[config.mk]
export PLATFORM = ihp-sg13g2
export DESIGN_NAME = cache_fill_controller_flat
export DESIGN_NICKNAME = d
export VERILOG_FILES = /design/src/rtl/cache_fill_controller_if.sv /design/src/rtl/cache_fill_controller.sv /design/src/flat_wrapper.sv
export SDC_FILE = /design/constraint.sdc
export NUM_CORES = 1
export LEC_CHECK = 0
export BUFFER_PORTS_ARGS = -buffer_cell sg13g2_buf_1
export CORE_MARGIN = 18
export CORE_UTILIZATION = 40
export DETAILED_ROUTE_END_ITERATION = 10
export HOLD_SLACK_MARGIN = 0.15
export PLACE_DENSITY = 0.7
export REMOVE_ABC_BUFFERS = 1
export SLEW_MARGIN = 40
export SYNTH_ARGS = -nofsm -noshare
export SYNTH_HDL_FRONTEND = slang
export SYNTH_SLANG_ARGS = --single-unit
[constraint.sdc]
create_clock -name clk -period 1.3 [get_ports clk]
set_input_delay 0.26 -clock clk [delete_from_list [all_inputs] [get_ports clk]]
set_output_delay 0.26 -clock clk [all_outputs]
set_load 0.005 [all_outputs]
[src/rtl/cache_fill_controller_if.sv]
// CPU load port, cache and word-wide memory signals seen by the fill controller.
// master = controller side, slave = CPU/cache/memory side.
interface cache_fill_controller_if #(
   parameter int unsigned ADDR_W = 16,
   parameter int unsigned WORD_W = 32,
   parameter int unsigned CNT_W  = 16
);
   logic                  cpu_req;
   logic [ADDR_W-1:0]     cpu_adr;
   logic                  cpu_busy;
   logic                  cpu_ready;
   logic [WORD_W-1:0]     cpu_data;
   logic [ADDR_W-1:0]     cache_adr;
   logic                  cache_hit;
   logic [WORD_W-1:0]     cache_rdata;
   logic                  cache_write;
   logic [4*WORD_W-1:0]   cache_wblock;
   logic                  mem_req;
   logic [ADDR_W-1:0]     mem_adr;
   logic                  mem_ready;
   logic [WORD_W-1:0]     mem_data;
   logic [CNT_W-1:0]      hit_count;
   logic [CNT_W-1:0]      miss_count;

   modport master (
      input  cpu_req, cpu_adr, cache_hit, cache_rdata, mem_ready, mem_data,
      output cpu_busy, cpu_ready, cpu_data, cache_adr, cache_write, cache_wblock,
             mem_req, mem_adr, hit_count, miss_count
   );

   modport slave (
      output cpu_req, cpu_adr, cache_hit, cache_rdata, mem_ready, mem_data,
      input  cpu_busy, cpu_ready, cpu_data, cache_adr, cache_write, cache_wblock,
             mem_req, mem_adr, hit_count, miss_count
   );
endinterface

[src/rtl/cache_fill_controller.sv]
// Direct-mapped cache lookup with 4-word block refill from word-wide memory
// and saturating hit/miss counters.
module cache_fill_controller #(
   parameter int unsigned ADDR_W = 16,
   parameter int unsigned WORD_W = 32,
   parameter int unsigned CNT_W  = 16
) (
   input logic                    clk,
   input logic                    rst,
   cache_fill_controller_if.master bus
);

   typedef enum logic [1:0] {StIdle, StLookup, StFill, StWrite} state_e;

   state_e                   state_q, state_d;
   logic [ADDR_W-1:0]        adr_q, adr_d;
   logic [1:0]               fill_cnt_q, fill_cnt_d;
   logic [3:0][WORD_W-1:0]   fill_buf_q, fill_buf_d;
   logic                     cpu_ready_q, cpu_ready_d;
   logic [WORD_W-1:0]        cpu_data_q, cpu_data_d;
   logic [CNT_W-1:0]         hit_q, hit_d;
   logic [CNT_W-1:0]         miss_q, miss_d;

   always_ff @(posedge clk) begin
      if (rst) begin
         state_q     <= StIdle;
         adr_q       <= '0;
         fill_cnt_q  <= '0;
         fill_buf_q  <= '0;
         cpu_ready_q <= 1'b0;
         cpu_data_q  <= '0;
         hit_q       <= '0;
         miss_q      <= '0;
      end else begin
         state_q     <= state_d;
         adr_q       <= adr_d;
         fill_cnt_q  <= fill_cnt_d;
         fill_buf_q  <= fill_buf_d;
         cpu_ready_q <= cpu_ready_d;
         cpu_data_q  <= cpu_data_d;
         hit_q       <= hit_d;
         miss_q      <= miss_d;
      end
   end

   always_comb begin
      state_d     = state_q;
      adr_d       = adr_q;
      fill_cnt_d  = fill_cnt_q;
      fill_buf_d  = fill_buf_q;
      cpu_ready_d = 1'b0;
      cpu_data_d  = cpu_data_q;
      hit_d       = hit_q;
      miss_d      = miss_q;
      case (state_q)
         StIdle: begin
            if (bus.cpu_req) begin
               adr_d   = bus.cpu_adr;
               state_d = StLookup;
            end
         end
         StLookup: begin
            if (bus.cache_hit) begin
               cpu_data_d  = bus.cache_rdata;
               cpu_ready_d = 1'b1;
               if (hit_q != '1) hit_d = hit_q + 1'b1;
               state_d     = StIdle;
            end else begin
               if (miss_q != '1) miss_d = miss_q + 1'b1;
               fill_cnt_d = 2'd0;
               state_d    = StFill;
            end
         end
         StFill: begin
            // Fill is always in order from word 0; the requested word is picked in StWrite.
            if (bus.mem_ready) begin
               fill_buf_d[fill_cnt_q] = bus.mem_data;
               if (fill_cnt_q == 2'd3) state_d = StWrite;
               else fill_cnt_d = fill_cnt_q + 2'd1;
            end
         end
         StWrite: begin
            cpu_data_d  = fill_buf_q[adr_q[1:0]];
            cpu_ready_d = 1'b1;
            state_d     = StIdle;
         end
         default: state_d = StIdle;
      endcase
   end

   assign bus.cpu_busy     = (state_q != StIdle);
   assign bus.cpu_ready    = cpu_ready_q;
   assign bus.cpu_data     = cpu_data_q;
   assign bus.cache_adr    = adr_q;
   assign bus.cache_write  = (state_q == StWrite);
   assign bus.cache_wblock = fill_buf_q;
   assign bus.mem_req      = (state_q == StFill);
   assign bus.mem_adr      = {adr_q[ADDR_W-1:2], fill_cnt_q};
   assign bus.hit_count    = hit_q;
   assign bus.miss_count   = miss_q;

endmodule

[src/flat_wrapper.sv]
// flat-port wrapper written by rule: the top's interface ports become plain ports
module cache_fill_controller_flat 
#(
   parameter int unsigned ADDR_W = 16,
   parameter int unsigned WORD_W = 32,
   parameter int unsigned CNT_W  = 16
)
  (clk, rst, bus_cpu_req, bus_cpu_adr, bus_cache_hit, bus_cache_rdata, bus_mem_ready, bus_mem_data, bus_cpu_busy, bus_cpu_ready, bus_cpu_data, bus_cache_adr, bus_cache_write, bus_cache_wblock, bus_mem_req, bus_mem_adr, bus_hit_count, bus_miss_count);
  cache_fill_controller_if #(.ADDR_W(ADDR_W), .WORD_W(WORD_W), .CNT_W(CNT_W)) bus_i ();
  input logic clk;
  input logic rst;
  input wire logic [$bits(bus_i.cpu_req)-1:0] bus_cpu_req;
  input wire logic [$bits(bus_i.cpu_adr)-1:0] bus_cpu_adr;
  input wire logic [$bits(bus_i.cache_hit)-1:0] bus_cache_hit;
  input wire logic [$bits(bus_i.cache_rdata)-1:0] bus_cache_rdata;
  input wire logic [$bits(bus_i.mem_ready)-1:0] bus_mem_ready;
  input wire logic [$bits(bus_i.mem_data)-1:0] bus_mem_data;
  output wire logic [$bits(bus_i.cpu_busy)-1:0] bus_cpu_busy;
  output wire logic [$bits(bus_i.cpu_ready)-1:0] bus_cpu_ready;
  output wire logic [$bits(bus_i.cpu_data)-1:0] bus_cpu_data;
  output wire logic [$bits(bus_i.cache_adr)-1:0] bus_cache_adr;
  output wire logic [$bits(bus_i.cache_write)-1:0] bus_cache_write;
  output wire logic [$bits(bus_i.cache_wblock)-1:0] bus_cache_wblock;
  output wire logic [$bits(bus_i.mem_req)-1:0] bus_mem_req;
  output wire logic [$bits(bus_i.mem_adr)-1:0] bus_mem_adr;
  output wire logic [$bits(bus_i.hit_count)-1:0] bus_hit_count;
  output wire logic [$bits(bus_i.miss_count)-1:0] bus_miss_count;
  assign bus_i.cpu_req = bus_cpu_req;
  assign bus_i.cpu_adr = bus_cpu_adr;
  assign bus_i.cache_hit = bus_cache_hit;
  assign bus_i.cache_rdata = bus_cache_rdata;
  assign bus_i.mem_ready = bus_mem_ready;
  assign bus_i.mem_data = bus_mem_data;
  assign bus_cpu_busy = bus_i.cpu_busy;
  assign bus_cpu_ready = bus_i.cpu_ready;
  assign bus_cpu_data = bus_i.cpu_data;
  assign bus_cache_adr = bus_i.cache_adr;
  assign bus_cache_write = bus_i.cache_write;
  assign bus_cache_wblock = bus_i.cache_wblock;
  assign bus_mem_req = bus_i.mem_req;
  assign bus_mem_adr = bus_i.mem_adr;
  assign bus_hit_count = bus_i.hit_count;
  assign bus_miss_count = bus_i.miss_count;
  cache_fill_controller #(.ADDR_W(ADDR_W), .WORD_W(WORD_W), .CNT_W(CNT_W)) u_core (.clk(clk), .rst(rst), .bus(bus_i));
endmodule
# After elaboration in Yosys (flattened, before gate mapping)
# Index checks and enable logic that the tools add are counted.
# totals
inputBits,85
out_inout_bits,228
word_cells,60
register_bits,213
# op_classes
addsub,3
n_eq_ne,12
n_bitwise,1
n_lt_le_gt_ge,3
n_mux,18
n_reduce_logical,12
# ops
op,count
$bwmux W128,1
$mux W32,3
$bmux W32 S2,1
$demux W32 S2,1
$pmux W32 S2,1
$add A16 B1 Y16 const B,2
$ne A16 B16 Y1 const B,2
$mux W2,7
$ne A2 B2 Y1 const B,5
$reduce_and A3 Y1,3
$pmux W2 S4,1
$eq A2 B2 Y1 const B,3
$lt A2 B3 Y1 const B,2
$reduce_and A2 Y1,3
$reduce_bool A2 Y1,3
$pmux W2 S2,1
$reduce_and A4 Y1,1
$add A2 B1 Y2 const B,1
$eq A2 B1 Y1 const B,1
$ge A2 B1 Y1 const B,1
$logic_not A2 Y1,1
$ne A2 B1 Y1 const B,1
$pmux W1 S2,1
$logic_and A1 B1 Y1,1
other kinds (2),2

# Longest topological paths before layout
# Gate-level depths: netlist (run 1).
# logic_depth
depth_word,5
depth_mapped,9

# Worst setup path after synthesis (run 1)
# No wires, ideal clock.
# synth_timing
path_kind,input-to-reg
startpoint,input bus_cache_hit
endpoint,"register u_core.hit_q[10], in the netlist u_core.bus.hit_count[10]"
n_path_buf,3
stages,7
arrival_time_ns,1.041
setup_slack_ns,0.138
path_cell_list,buf_8 nand3b_1 buf_4 or3_1 buf_4 nor4_2 mux2_1
# synth_via
elab_chain_cells,1
# synth_lines
item,line_no,text
"start, declared",flat_wrapper.sv:14,input wire logic [$bits(bus_i.cache_hit)-1:0] bus_cache_hit;
$reduce_and A3 Y1 (no source line),-,
"end signal, assigned",cache_fill_controller.sv:41,hit_q <= hit_d;
"end, declared",cache_fill_controller.sv:21,"logic [CNT_W-1:0] hit_q, hit_d;"
# No other way between the ends.
# A chain may end at the register's enable or synchronous reset.

# Final worst setup path (run 1)
# layout_timing
startpoint,register u_core.state_q[1]
endpoint,"register u_core.miss_q[10], in the netlist u_core.bus.miss_count[10]"
# layout_via
elab_chain_cells,2
# layout_lines
item,line_no,text
"start, declared",cache_fill_controller.sv:15,"state_e state_q, state_d;"
"start signal, assigned",cache_fill_controller.sv:26,state_q <= StIdle;
"start signal, assigned",cache_fill_controller.sv:35,state_q <= state_d;
$eq A2 B1 Y1,cache_fill_controller.sv:55,case (state_q)
$reduce_and A3 Y1 (no source line),-,
"end signal, assigned",cache_fill_controller.sv:42,miss_q <= miss_d;
"end, declared",cache_fill_controller.sv:22,"logic [CNT_W-1:0] miss_q, miss_d;"
# No other way between the ends.

==> results.cfg, run 1 <==
[outcome]
status = finished clean

[cts]
numCtsBuffers = 32
cts-htree-levels = 2
clk_pin_slew_ns = 0.03
clock_path_buffers = 3
clock_latency_ns = 0.31
postCtsSetupBuffers = 0
clkSinkCount = 213
cts_tree = built
clock-root-buffer = buf_8

[grt]
grt_usage_pct = 10.0
grt_start_max_net_pins = 9
grt_pass1_vias = 9900
antenna_found_initial = 0
overflow = 0
grt_pass1_wl_mm = 76.1

[power_and_ir_drop]
p_seq_share_pct = 59.3
p_leak_nw = 1540
power_density_nw_per_um2 = 595
p_int_w = 0.0129
switching_share_pct = 15.9
p_comb_share_pct = 5.5
ir_drop_v = 0.0101
clkPwrFrac_pct = 35.2
power.switching_w = 0.00242

[timing]
clock-skew-final_ns = 0.0138
hold_viol = 0
fanout_violations = 0
fin_crit_ns = 1.19
worst_pin_slew_ns = 0.314
fmax_mhz = 838
fin_hold_ws_ns = 0.170
setup_violations = 0
relSlewSlack_pct = 87.5
slew_violations = 0
fin_crit_sh_pct = 91.8

[floorplan]
rows = 58
core-area_um2 = 48300
die_height_um = 257
fp.dieArea_um2 = 66000
initial_utilization_pct = 40.4
die_w_um = 257
io_pins = 313
taps = 0

[finish]
n_antenna_cell = 0
layout-drive-gt1-share_pct = 7.02
most-common-layout-cells = 400 x buf_1, 305 x nand2_1, 213 x tiehi, 211 x dfrbpq_1, 173 x a21oi_1
finalNonFillerCells = 1753
final_common_cell = buf_1
area_growth_pct = 31.5
layout.nets = 1838

[logic_synthesis]
synth_cell_types = 33
syn_avg_cell_area_um2 = 17.4
ys_seq_area_share_pct = 53.4
synthesis.area_um2 = 19500
synth_warnings = 1
synth_seq_cells = 213
syn_inst = 1125

[place]
gp_congestion = 0.582
post-place-cells = 1696
dp_hpwl_mm = 40.8
numPortBuffers = 312

[detailed_routing]
drt_first_pass_iters = 5
wl_mm = 51.6
drc = 0
drt_iter0_markers = 566
ant_nets = 0
drt-wirelength-per-cell_um = 29.4
via_per_inst = 5.60
via_count = 9815

[setup_path]
arrival_ns = 1.36
cp_max_fo = 8
critical_path.cell_chain = nand2b_1, buf_1, nor4_1, a21oi_1, nor3_1
required_ns = 1.46
cp_num_buf_inv = 1
crit_family = simple AND/OR/NAND/NOR gates
worst-setup-path-type = register to register
setup.worst_path.end_class = register
slowest_delay_ns = 0.29
crit_slowest_cell = nor4_1
startpoint_type = register

[flow_run]
timing.max_cap.violations = 0

[min_path]
hp-class = input port to register
==> power by group through the flow <==
stage / combinational, W / clock (W) / sequential [W]
after global routing: 0.000921 / 0.00567 / 0.00907
after global placement: 0.000771 / 0 / 0.00914
after detailed placement: 0.000779 / 0 / 0.00914
final: 0.000842 / 0.00538 / 0.00907
after CTS: 0.000825 / 0.00544 / 0.00906
after floorplan: 0.000383 / 0 / 0.00916
==> metal layers <==
metal | routed length (um) | track usage [%] | part of all wire (%) | up-vias
Metal5 | 22 | 0 | 0.043 | -
Metal1 | - | - | - | 5057
Metal3 | 23900 | 16.4 | 46 | 214
Metal4 | 1060 | 0 | 2.1 | 2
Metal2 | 26600 | 24.3 | 52 | 4542
==> cells in the mapped netlist, drive strengths merged <==
master	instances	share of area [%]
nand3b	3	0.20
nor2	83	3.1
mux4	32	6.2
a21o	1	0.065
tiehi	1	0.037
nor2b	15	0.72
dfrbpq	213	53
and4	3	0.22
nand4	15	0.84
inv	20	0.58
nor4	14	1.1
a221oi	2	0.15
or2	3	0.14
and2	4	0.19
a21oi	174	8.1
or4	6	0.45
nand2b	6	0.28
buf	108	5.4
nand2	306	11
nor3	48	2.3
mux2	39	3.6
o21ai	14	0.65
or3	4	0.26
nand3	11	0.51
==> sequential cells by signal, indices dropped and copies added, names as in the netlist <==
name,count
u_core.bus.cpu_data,32
u_core.bus.cpu_ready,1
u_core.bus.hit_count,16
u_core.bus.cache_wblock,128
u_core.fill_cnt_q,2
u_core.bus.cache_adr,16
u_core.state_q,2
u_core.bus.miss_count,16
==> tightest hold or removal path: stages <==
cell and delay (ns):
buf_1 0.09, nand2_1 0.05, a21oi_1 0.05
==> cell families after synthesis <==
logic type	Yosys count	share of synthesized area, %
and+or+nand+nor	521	21.8
DFF	213	53.4
AOI/OAI and AO/OA	191	8.97
buffers and inverters	128	5.95
muxes	71	9.86
other	1	0.0372
==> worst paths after layout <==
path / from / to / slack [ns] / cells after the start
hold reg to reg: u_core.bus.cache_adr[14]$_SDFFE_PP0P_ / u_core.bus.cache_adr[14]$_SDFFE_PP0P_ / 0.31 / 2
setup / recovery: u_core.state_q[1]$_SDFFE_PP0P_ / u_core.bus.miss_count[10]$_SDFFE_PP0P_ / 0.11 / 5
setup reg to reg: u_core.state_q[1]$_SDFFE_PP0P_ / u_core.bus.miss_count[10]$_SDFFE_PP0P_ / 0.11 / 5
hold / removal: bus_mem_data[19] / u_core.bus.cache_wblock[115]$_SDFFE_PP0P_ / 0.17 / 3
==> layout make-up <==
type | count | area (um^2)
Inverter | 20 | 114
Fill cell | 2727 | 22600
Multi-Input combinational cell | 783 | 7940
Tie cell | 213 | 1550
Sequential cell | 213 | 10400
Timing Repair Buffer | 490 | 4230
Clock buffer | 34 | 1410
==> per-stage QoR <==
step | area, um^2 | setup WS [ns] | total power (W) | setup TNS, ns | utilization (%)
after detailed placement | 23900 | 0.0101 | 0.00992 | 0 | 49.4
after CTS | 25600 | 0.00827 | 0.0153 | 0 | 53.1
final | 25700 | 0.107 | 0.0153 | 0 | 53.2
after global routing | 25700 | -0.000526 | 0.0157 | -0.000526 | 53.2
after floorplan | 20000 | -1.12 | 0.00954 | -61.84 | -
after global placement | 23900 | 0.0286 | 0.00991 | 0 | 49.4
==> repair_timing <==
action,in CTS,in global routing
hold buffers,22,1
endpoints found under the hold margin,28,1
endpoints found under the setup margin,4,67
cloned,0,0
resized for setup,2,7
(Power assumes the default switching activity.)
==> inputs of run 2 (changes only) <==
--- a/config.mk
+++ b/config.mk
@@ -5,6 +5,7 @@
 export SDC_FILE = /design/constraint.sdc
 export NUM_CORES = 1
 export LEC_CHECK = 0
+export ABC_AREA = 1
 export BUFFER_PORTS_ARGS = -buffer_cell sg13g2_buf_1
 export CORE_MARGIN = 18
 export CORE_UTILIZATION = 40
==> results.cfg, run 2 <==
[timing]
slew_violations = 0
fin_crit_ns = 1.55
fanout_violations = 0
fmax_mhz = 645
fin_ws_ns = -0.250
relSlewSlack_pct = 91.5
fin_crit_sh_pct = 119
clock-skew-final_ns = 0.0113
setup_violations = 32
hold_viol = 0
worst_pin_slew_ns = 0.213
rsz0062_at_grt = yes

[logic_synthesis]
synthFlopType = dfrbpq_1
syn_inst = 1266
yosys-top-cells-area = dfrbpq_1 54%, o21ai_1 12%, a21oi_1 11%, inv_1 6.2%, buf_1 4.0%
yosysMostFrequentCell = o21ai_1
synth_compound_area_share_pct = 25.8
yosys.area_share.simple_pct = 8.28
synth_common_cells = 244 x o21ai_1, 235 x a21oi_1, 217 x inv_1
synth_top_cell_by_area = dfrbpq_1
synth_xor_area_share_pct = 0.758
synth_comb_area_leader = compound AO/OA/AOI/OAI gates
ys_seq_area_share_pct = 54.5
synthesis.area_um2 = 19200
synth_seq_cells = 213
muxShareOfSynthArea_pct = 0
syn_avg_cell_area_um2 = 15.1
synth_cell_types = 26
synth_warnings = 1
yosys.area.top_type_share_pct = 54.5

[setup_path]
cp_num_buf_inv = 2
critical_path.cell_chain = nand2_2, nor3_2, nand4_1, buf_2, nor3_2, nand3_1, nor3_2, nand3_1, buf_4, nand2_2, nand2_1, a21oi_1
path_common_cell = nor3_2
required_ns = 1.47
cp_max_fo = 8
crit_family = simple AND/OR/NAND/NOR gates
worst-setup-path-type = register to register
crit_slowest_cell = dfrbpq_2
slowest_delay_ns = 0.19
setup.worst_path.end_class = register
arrival_ns = 1.72
startpoint_type = register

[grt]
grt_usage_pct = 10.0
grt_start_max_net_pins = 9
antenna_found_initial = 0
grt_pass1_vias = 10500
grt_pass1_wl_mm = 76.2
overflow = 0

[floorplan]
taps = 0
rows = 57
die_height_um = 255
io_pins = 313
fp.dieArea_um2 = 65000
core-area_um2 = 47100
initial_utilization_pct = 40.7
die_w_um = 255

[outcome]
status = finished with violations
violations = negative setup slack

[cts]
clock_path_buffers = 3
clk_pin_slew_ns = 0.03
cts-htree-levels = 2
cts_tree = built
clock-root-buffer = buf_8
clkSinkCount = 213
clock_latency_ns = 0.31
numCtsBuffers = 32

[power_and_ir_drop]
ir_drop_v = 0.0105
power_density_nw_per_um2 = 611
p_leak_nw = 1440

[finish]
postLayoutCellArea_um2 = 26200
largest_reg_flops = 128
layout-drive-gt1-share_pct = 10.1
final_core_util_pct = 55.6
most-common-layout-cells = 464 x buf_1, 244 x o21ai_1, 227 x a21oi_1, 213 x tiehi, 212 x inv_1
final_common_cell = buf_1
area_growth_pct = 36.6
n_antenna_cell = 0
layout.nets = 2047

[place]
placed_area_um2 = 24100
pre_cts_slack_ns = -0.291
gp_congestion = 0.558
numPortBuffers = 312
dp_hpwl_mm = 40.9

[min_path]
hp-class = input port to register

[detailed_routing]
via_per_inst = 5.40
drt_iter0_markers = 492
drt-wirelength-per-cell_um = 26.1
ant_nets = 0
via_count = 10600
drc = 0
wl_mm = 51.1
drt_first_pass_iters = 4

[flow_run]
timing.max_cap.violations = 0
## run 2: changes by cell type in the layout (fill, tap and decap cells not counted), sizes merged, moves of 14 or more
cell	previous run	this run
o21ai	14	244
nand2	306	88
inv	20	217
buf	501	585
a21oi	174	242
mux2	39	0
nor3	48	12
mux4	32	0
a221oi	2	32
nor2	83	56
nand3	11	27
nor4	14	0
## run 2: worst register-to-register path: stages (launching register included)
cell and delay, ns:
dfrbpq_2 0.19, nand2_2 0.06, nor3_2 0.10, nand4_1 0.11
buf_2 0.11, nor3_2 0.08, nand3_1 0.12, nor3_2 0.11
nand3_1 0.17, buf_4 0.13, nand2_2 0.08, nand2_1 0.09
a21oi_1 0.08
## run 2: timing repair
item | 4_1_cts | 5_1_grt
gates resized for setup | 33 | 42
setup buffers | 12 | 12
pin swaps | 4 | 8
hold endpoints to repair | 10 | 0
hold buffers | 10 | 0
endpoints found under the setup margin | 36 | 175
## run 2: kinds of logic after synthesis
group | count (synthesis)
simple gates | 194
buf+inv | 328
flops | 213
compound gates | 520
xor+xnor | 10
other cells | 1
## run 2: stage by stage
step	power (W)	cells	TNS, ns	hold WS [ns]
2_1_floorplan	0.0100	1367	-187.02	0.282
3_3_place_gp	0.0106	1896	-1.87	0.283
3_5_place_dp	0.0106	1896	-5.70	0.291
4_1_cts	0.0160	1952	-5.72	0.152
5_1_grt	0.0165	1962	-9.65	0.155
6_report	0.0160	1962	-5.27	0.173
## run 2: cell type report
type                            count  area [um^2]
Clock buffer                       34         1410
Inverter                          217         1190
Sequential cell                   213        10400
Tie cell                          213         1550
Fill cell                        2657        20900
Timing Repair Buffer              561         4730
Multi-Input combinational cell    724         6830
## run 2: path summary, 6_finish.rpt
kind | start | depth (start not counted) | slack [ns] | endpoint
max | u_core.bus.hit_count[1]$_SDFFE_PP0P_ | 12 | -0.25 | u_core.bus.hit_count[12]$_SDFFE_PP0P_
min | bus_cpu_adr[10] | 3 | 0.17 | u_core.bus.cache_adr[10]$_SDFFE_PP0P_
max reg2reg | u_core.bus.hit_count[1]$_SDFFE_PP0P_ | 12 | -0.25 | u_core.bus.hit_count[12]$_SDFFE_PP0P_
min reg2reg | u_core.bus.cache_wblock[7]$_SDFFE_PP0P_ | 2 | 0.30 | u_core.bus.cache_wblock[7]$_SDFFE_PP0P_
## run 2: where the power goes
| part | switching (W) | internal, W |
|---|---|---|
| logic | 0.000827 | 0.000508 |
| clock network | 0.00192 | 0.00345 |
| registers | 0.000103 | 0.00919 |
## run 2: per-layer routing
| layer | wire, um | vias up | share of wire, % | global-route usage, % |
|---|---|---|---|---|
| Metal5 | 0 | - | 0 | 0 |
| Metal4 | 1730 | 0 | 3.4 | 0.227 |
| Metal3 | 22000 | 266 | 43 | 15.5 |
| Metal2 | 27400 | 4790 | 54 | 25.5 |
| Metal1 | - | 5547 | - | - |
==> inputs of run 3 (changes only) <==
--- a/config.mk
+++ b/config.mk
@@ -7,11 +7,11 @@
 export LEC_CHECK = 0
 export ABC_AREA = 1
 export BUFFER_PORTS_ARGS = -buffer_cell sg13g2_buf_1
-export CORE_MARGIN = 18
-export CORE_UTILIZATION = 40
+export CORE_MARGIN = 20
+export CORE_UTILIZATION = 44
 export DETAILED_ROUTE_END_ITERATION = 10
 export HOLD_SLACK_MARGIN = 0.15
-export PLACE_DENSITY = 0.7
+export PLACE_DENSITY = 0.75
 export REMOVE_ABC_BUFFERS = 1
 export SLEW_MARGIN = 40
 export SYNTH_ARGS = -nofsm -noshare
==> results.cfg, run 3 (same netlist as run 2, synthesis figures left out) <==
[setup_path]
path_depth = 12
critical_path.cell_chain = nand2_2, nor3_2, nand4_1, nor3_2, nand3_1, nor3_2, buf_1, buf_2, nand3_1, buf_2, a21oi_2, nor2b_1
worst-setup-path-type = register to register
endpoint = u_core.bus.miss_count[14]$_SDFFE_PP0P_
slowest_delay_ns = 0.20
path_common_cell = nor3_2
r2r_slack_ns = -0.25
setup.worst_path.end_class = register
startpoint_type = register
arrival_ns = 1.73
cp_max_fo = 2
crit_family = simple AND/OR/NAND/NOR gates
r2r_cells = 12
rr_startpoint = u_core.bus.miss_count[1]$_SDFFE_PP0P_
cp_num_buf_inv = 3
worstSetupStartpoint = u_core.bus.miss_count[1]$_SDFFE_PP0P_
worstReg2RegEnd = u_core.bus.miss_count[14]$_SDFFE_PP0P_
crit_slowest_cell = nand4_1
required_ns = 1.48

[timing]
rsz0062_at_grt = yes
setup_violations = 32
fin_ws_ns = -0.250
fin_crit_ns = 1.55
relSlewSlack_pct = 89.2
fin_crit_sh_pct = 119
clock-skew-final_ns = 0.00560
worst_pin_slew_ns = 0.271
fmax_mhz = 645
hold_viol = 0
slew_violations = 0
fanout_violations = 0

[cts]
clock-root-buffer = buf_8
cts_tree = built
clock_path_buffers = 3
clk_pin_slew_ns = 0.03
cts-htree-levels = 2
clock_latency_ns = 0.30
numCtsBuffers = 32
clkSinkCount = 213

[finish]
layout.nets = 2046
largest_reg_flops = 128
final_core_util_pct = 61.6
final-seq-area_um2 = 10400
layout-drive-gt1-share_pct = 10.6
most-common-layout-cells = 466 x buf_1, 244 x o21ai_1, 220 x a21oi_1, 213 x tiehi, 211 x inv_1
final_common_cell = buf_1
area_growth_pct = 36.6
n_antenna_cell = 0
nFillCells = 2257
multi_input_area_um2 = 6910

[power_and_ir_drop]
p_seq_share_pct = 58.2
ir_drop_v = 0.0130
p_comb_share_pct = 8.3
clkPwrFrac_pct = 33.5
p_int_w = 0.0131
power.switching_w = 0.00285
switching_share_pct = 17.8
p_leak_nw = 1170
power_density_nw_per_um2 = 611

[floorplan]
core-area_um2 = 42500
die_w_um = 249
rows = 54
io_pins = 313
taps = 0
die_height_um = 249
fp.dieArea_um2 = 61800
initial_utilization_pct = 45.1

[grt]
grt_start_max_net_pins = 9
grt_usage_pct = 10.7
grt_pass1_wl_mm = 76.6
antenna_found_initial = 0
grt_pass1_vias = 10600
overflow = 0

[place]
gp_congestion = 0.580
dp_hpwl_mm = 41.0
pre_cts_slack_ns = -0.208
numPortBuffers = 312

[detailed_routing]
drc = 0
via_per_inst = 5.46
drt_first_pass_iters = 5
via_count = 10700
drt_iter0_markers = 610
drt-wirelength-per-cell_um = 26.4
wl_mm = 51.8
ant_nets = 0

[outcome]
violations = negative setup slack
status = finished with violations

[min_path]
hp-class = input port to register

[flow_run]
timing.max_cap.violations = 0
-- run 3: cell count changes in the layout (fill, tap and decap cells not counted), moves of 2 or more --
cell,delta
buf_4,-5
dfrbpq_2,-2
dlygate4sd3_1,+2
nand2_1,-4
nand2_2,+4
a21oi_1,-7
buf_1,+2
buf_8,-2
dfrbpq_1,+2
a21oi_2,+7
buf_2,+2
-- run 3: worst min-delay path by stage --
stage                                                   from                                       end  cells after the start  slack (ns)
finish                                        bus_cpu_adr[2]      u_core.bus.cache_adr[2]$_SDFFE_PP0P_                      3        0.18
global route                                  bus_cpu_adr[2]      u_core.bus.cache_adr[2]$_SDFFE_PP0P_                      3        0.15
CTS                                           bus_cpu_adr[2]      u_core.bus.cache_adr[2]$_SDFFE_PP0P_                      3        0.15
detailed placement  u_core.bus.cache_wblock[23]$_SDFFE_PP0P_  u_core.bus.cache_wblock[23]$_SDFFE_PP0P_                      2        0.29
global placement        u_core.bus.cache_adr[6]$_SDFFE_PP0P_      u_core.bus.cache_adr[6]$_SDFFE_PP0P_                      2        0.28
floorplan                u_core.bus.cpu_data[0]$_SDFFE_PP0P_       u_core.bus.cpu_data[0]$_SDFFE_PP0P_                      2        0.28
-- run 3: area by class of cell --
class | instances | area share, %
Timing Repair Buffer | 560 | 17.9
Sequential cell | 213 | 39.9
Clock buffer | 34 | 5.39
Inverter | 217 | 4.57
Multi-Input combinational cell | 724 | 26.4
Tie cell | 213 | 5.90
-- run 3: routing by layer --
metal	wire [um]	vias up	global-route usage [%]
Metal5	33	-	0
Metal1	-	5532	-
Metal4	1910	6	0.256
Metal2	27600	4894	27.6
Metal3	22300	283	16.3
-- run 3: repair_timing --
| action | CTS | global route |
|---|---|---|
| setup endpoints to repair | 36 | 158 |
| endpoints found under the hold margin | 12 | 0 |
| pin swaps | 4 | 10 |
| gates resized for setup | 44 | 53 |
| setup buffers | 45 | 8 |
| hold buffers | 12 | 0 |
-- run 3: worst register-to-register path, stage by stage, from the launching register on --
cell	delay [ns]
dfrbpq_2	0.19
nand2_2	0.06
nor3_2	0.09
nand4_1	0.20
nor3_2	0.12
nand3_1	0.14
nor3_2	0.10
buf_1	0.09
buf_2	0.08
nand3_1	0.10
buf_2	0.12
a21oi_2	0.06
nor2b_1	0.10
-- run 3: power groups by stage --
stage | registers (W) | logic, W | clock network, W
finish | 0.00930 | 0.00133 | 0.00536
global route | 0.00931 | 0.00149 | 0.00564
CTS | 0.00929 | 0.00130 | 0.00540
detailed placement | 0.00937 | 0.00125 | 0
global placement | 0.00936 | 0.00122 | 0
floorplan | 0.00940 | 0.000597 | 0
-- run 3: metrics by stage --
stage          TNS [ns]  instance area [um^2]  cells  hold slack, ns  power (W)
6_report          -4.99                 26200   1961           0.177     0.0160
3_5_place_dp      -4.53                 23900   1884           0.292     0.0106
4_1_cts           -3.67                 26000   1956           0.152     0.0160
2_1_floorplan   -187.02                 19800   1367           0.282     0.0100
3_3_place_gp      -2.27                 23900   1884           0.283     0.0106
5_1_grt           -8.49                 26200   1961           0.154     0.0164
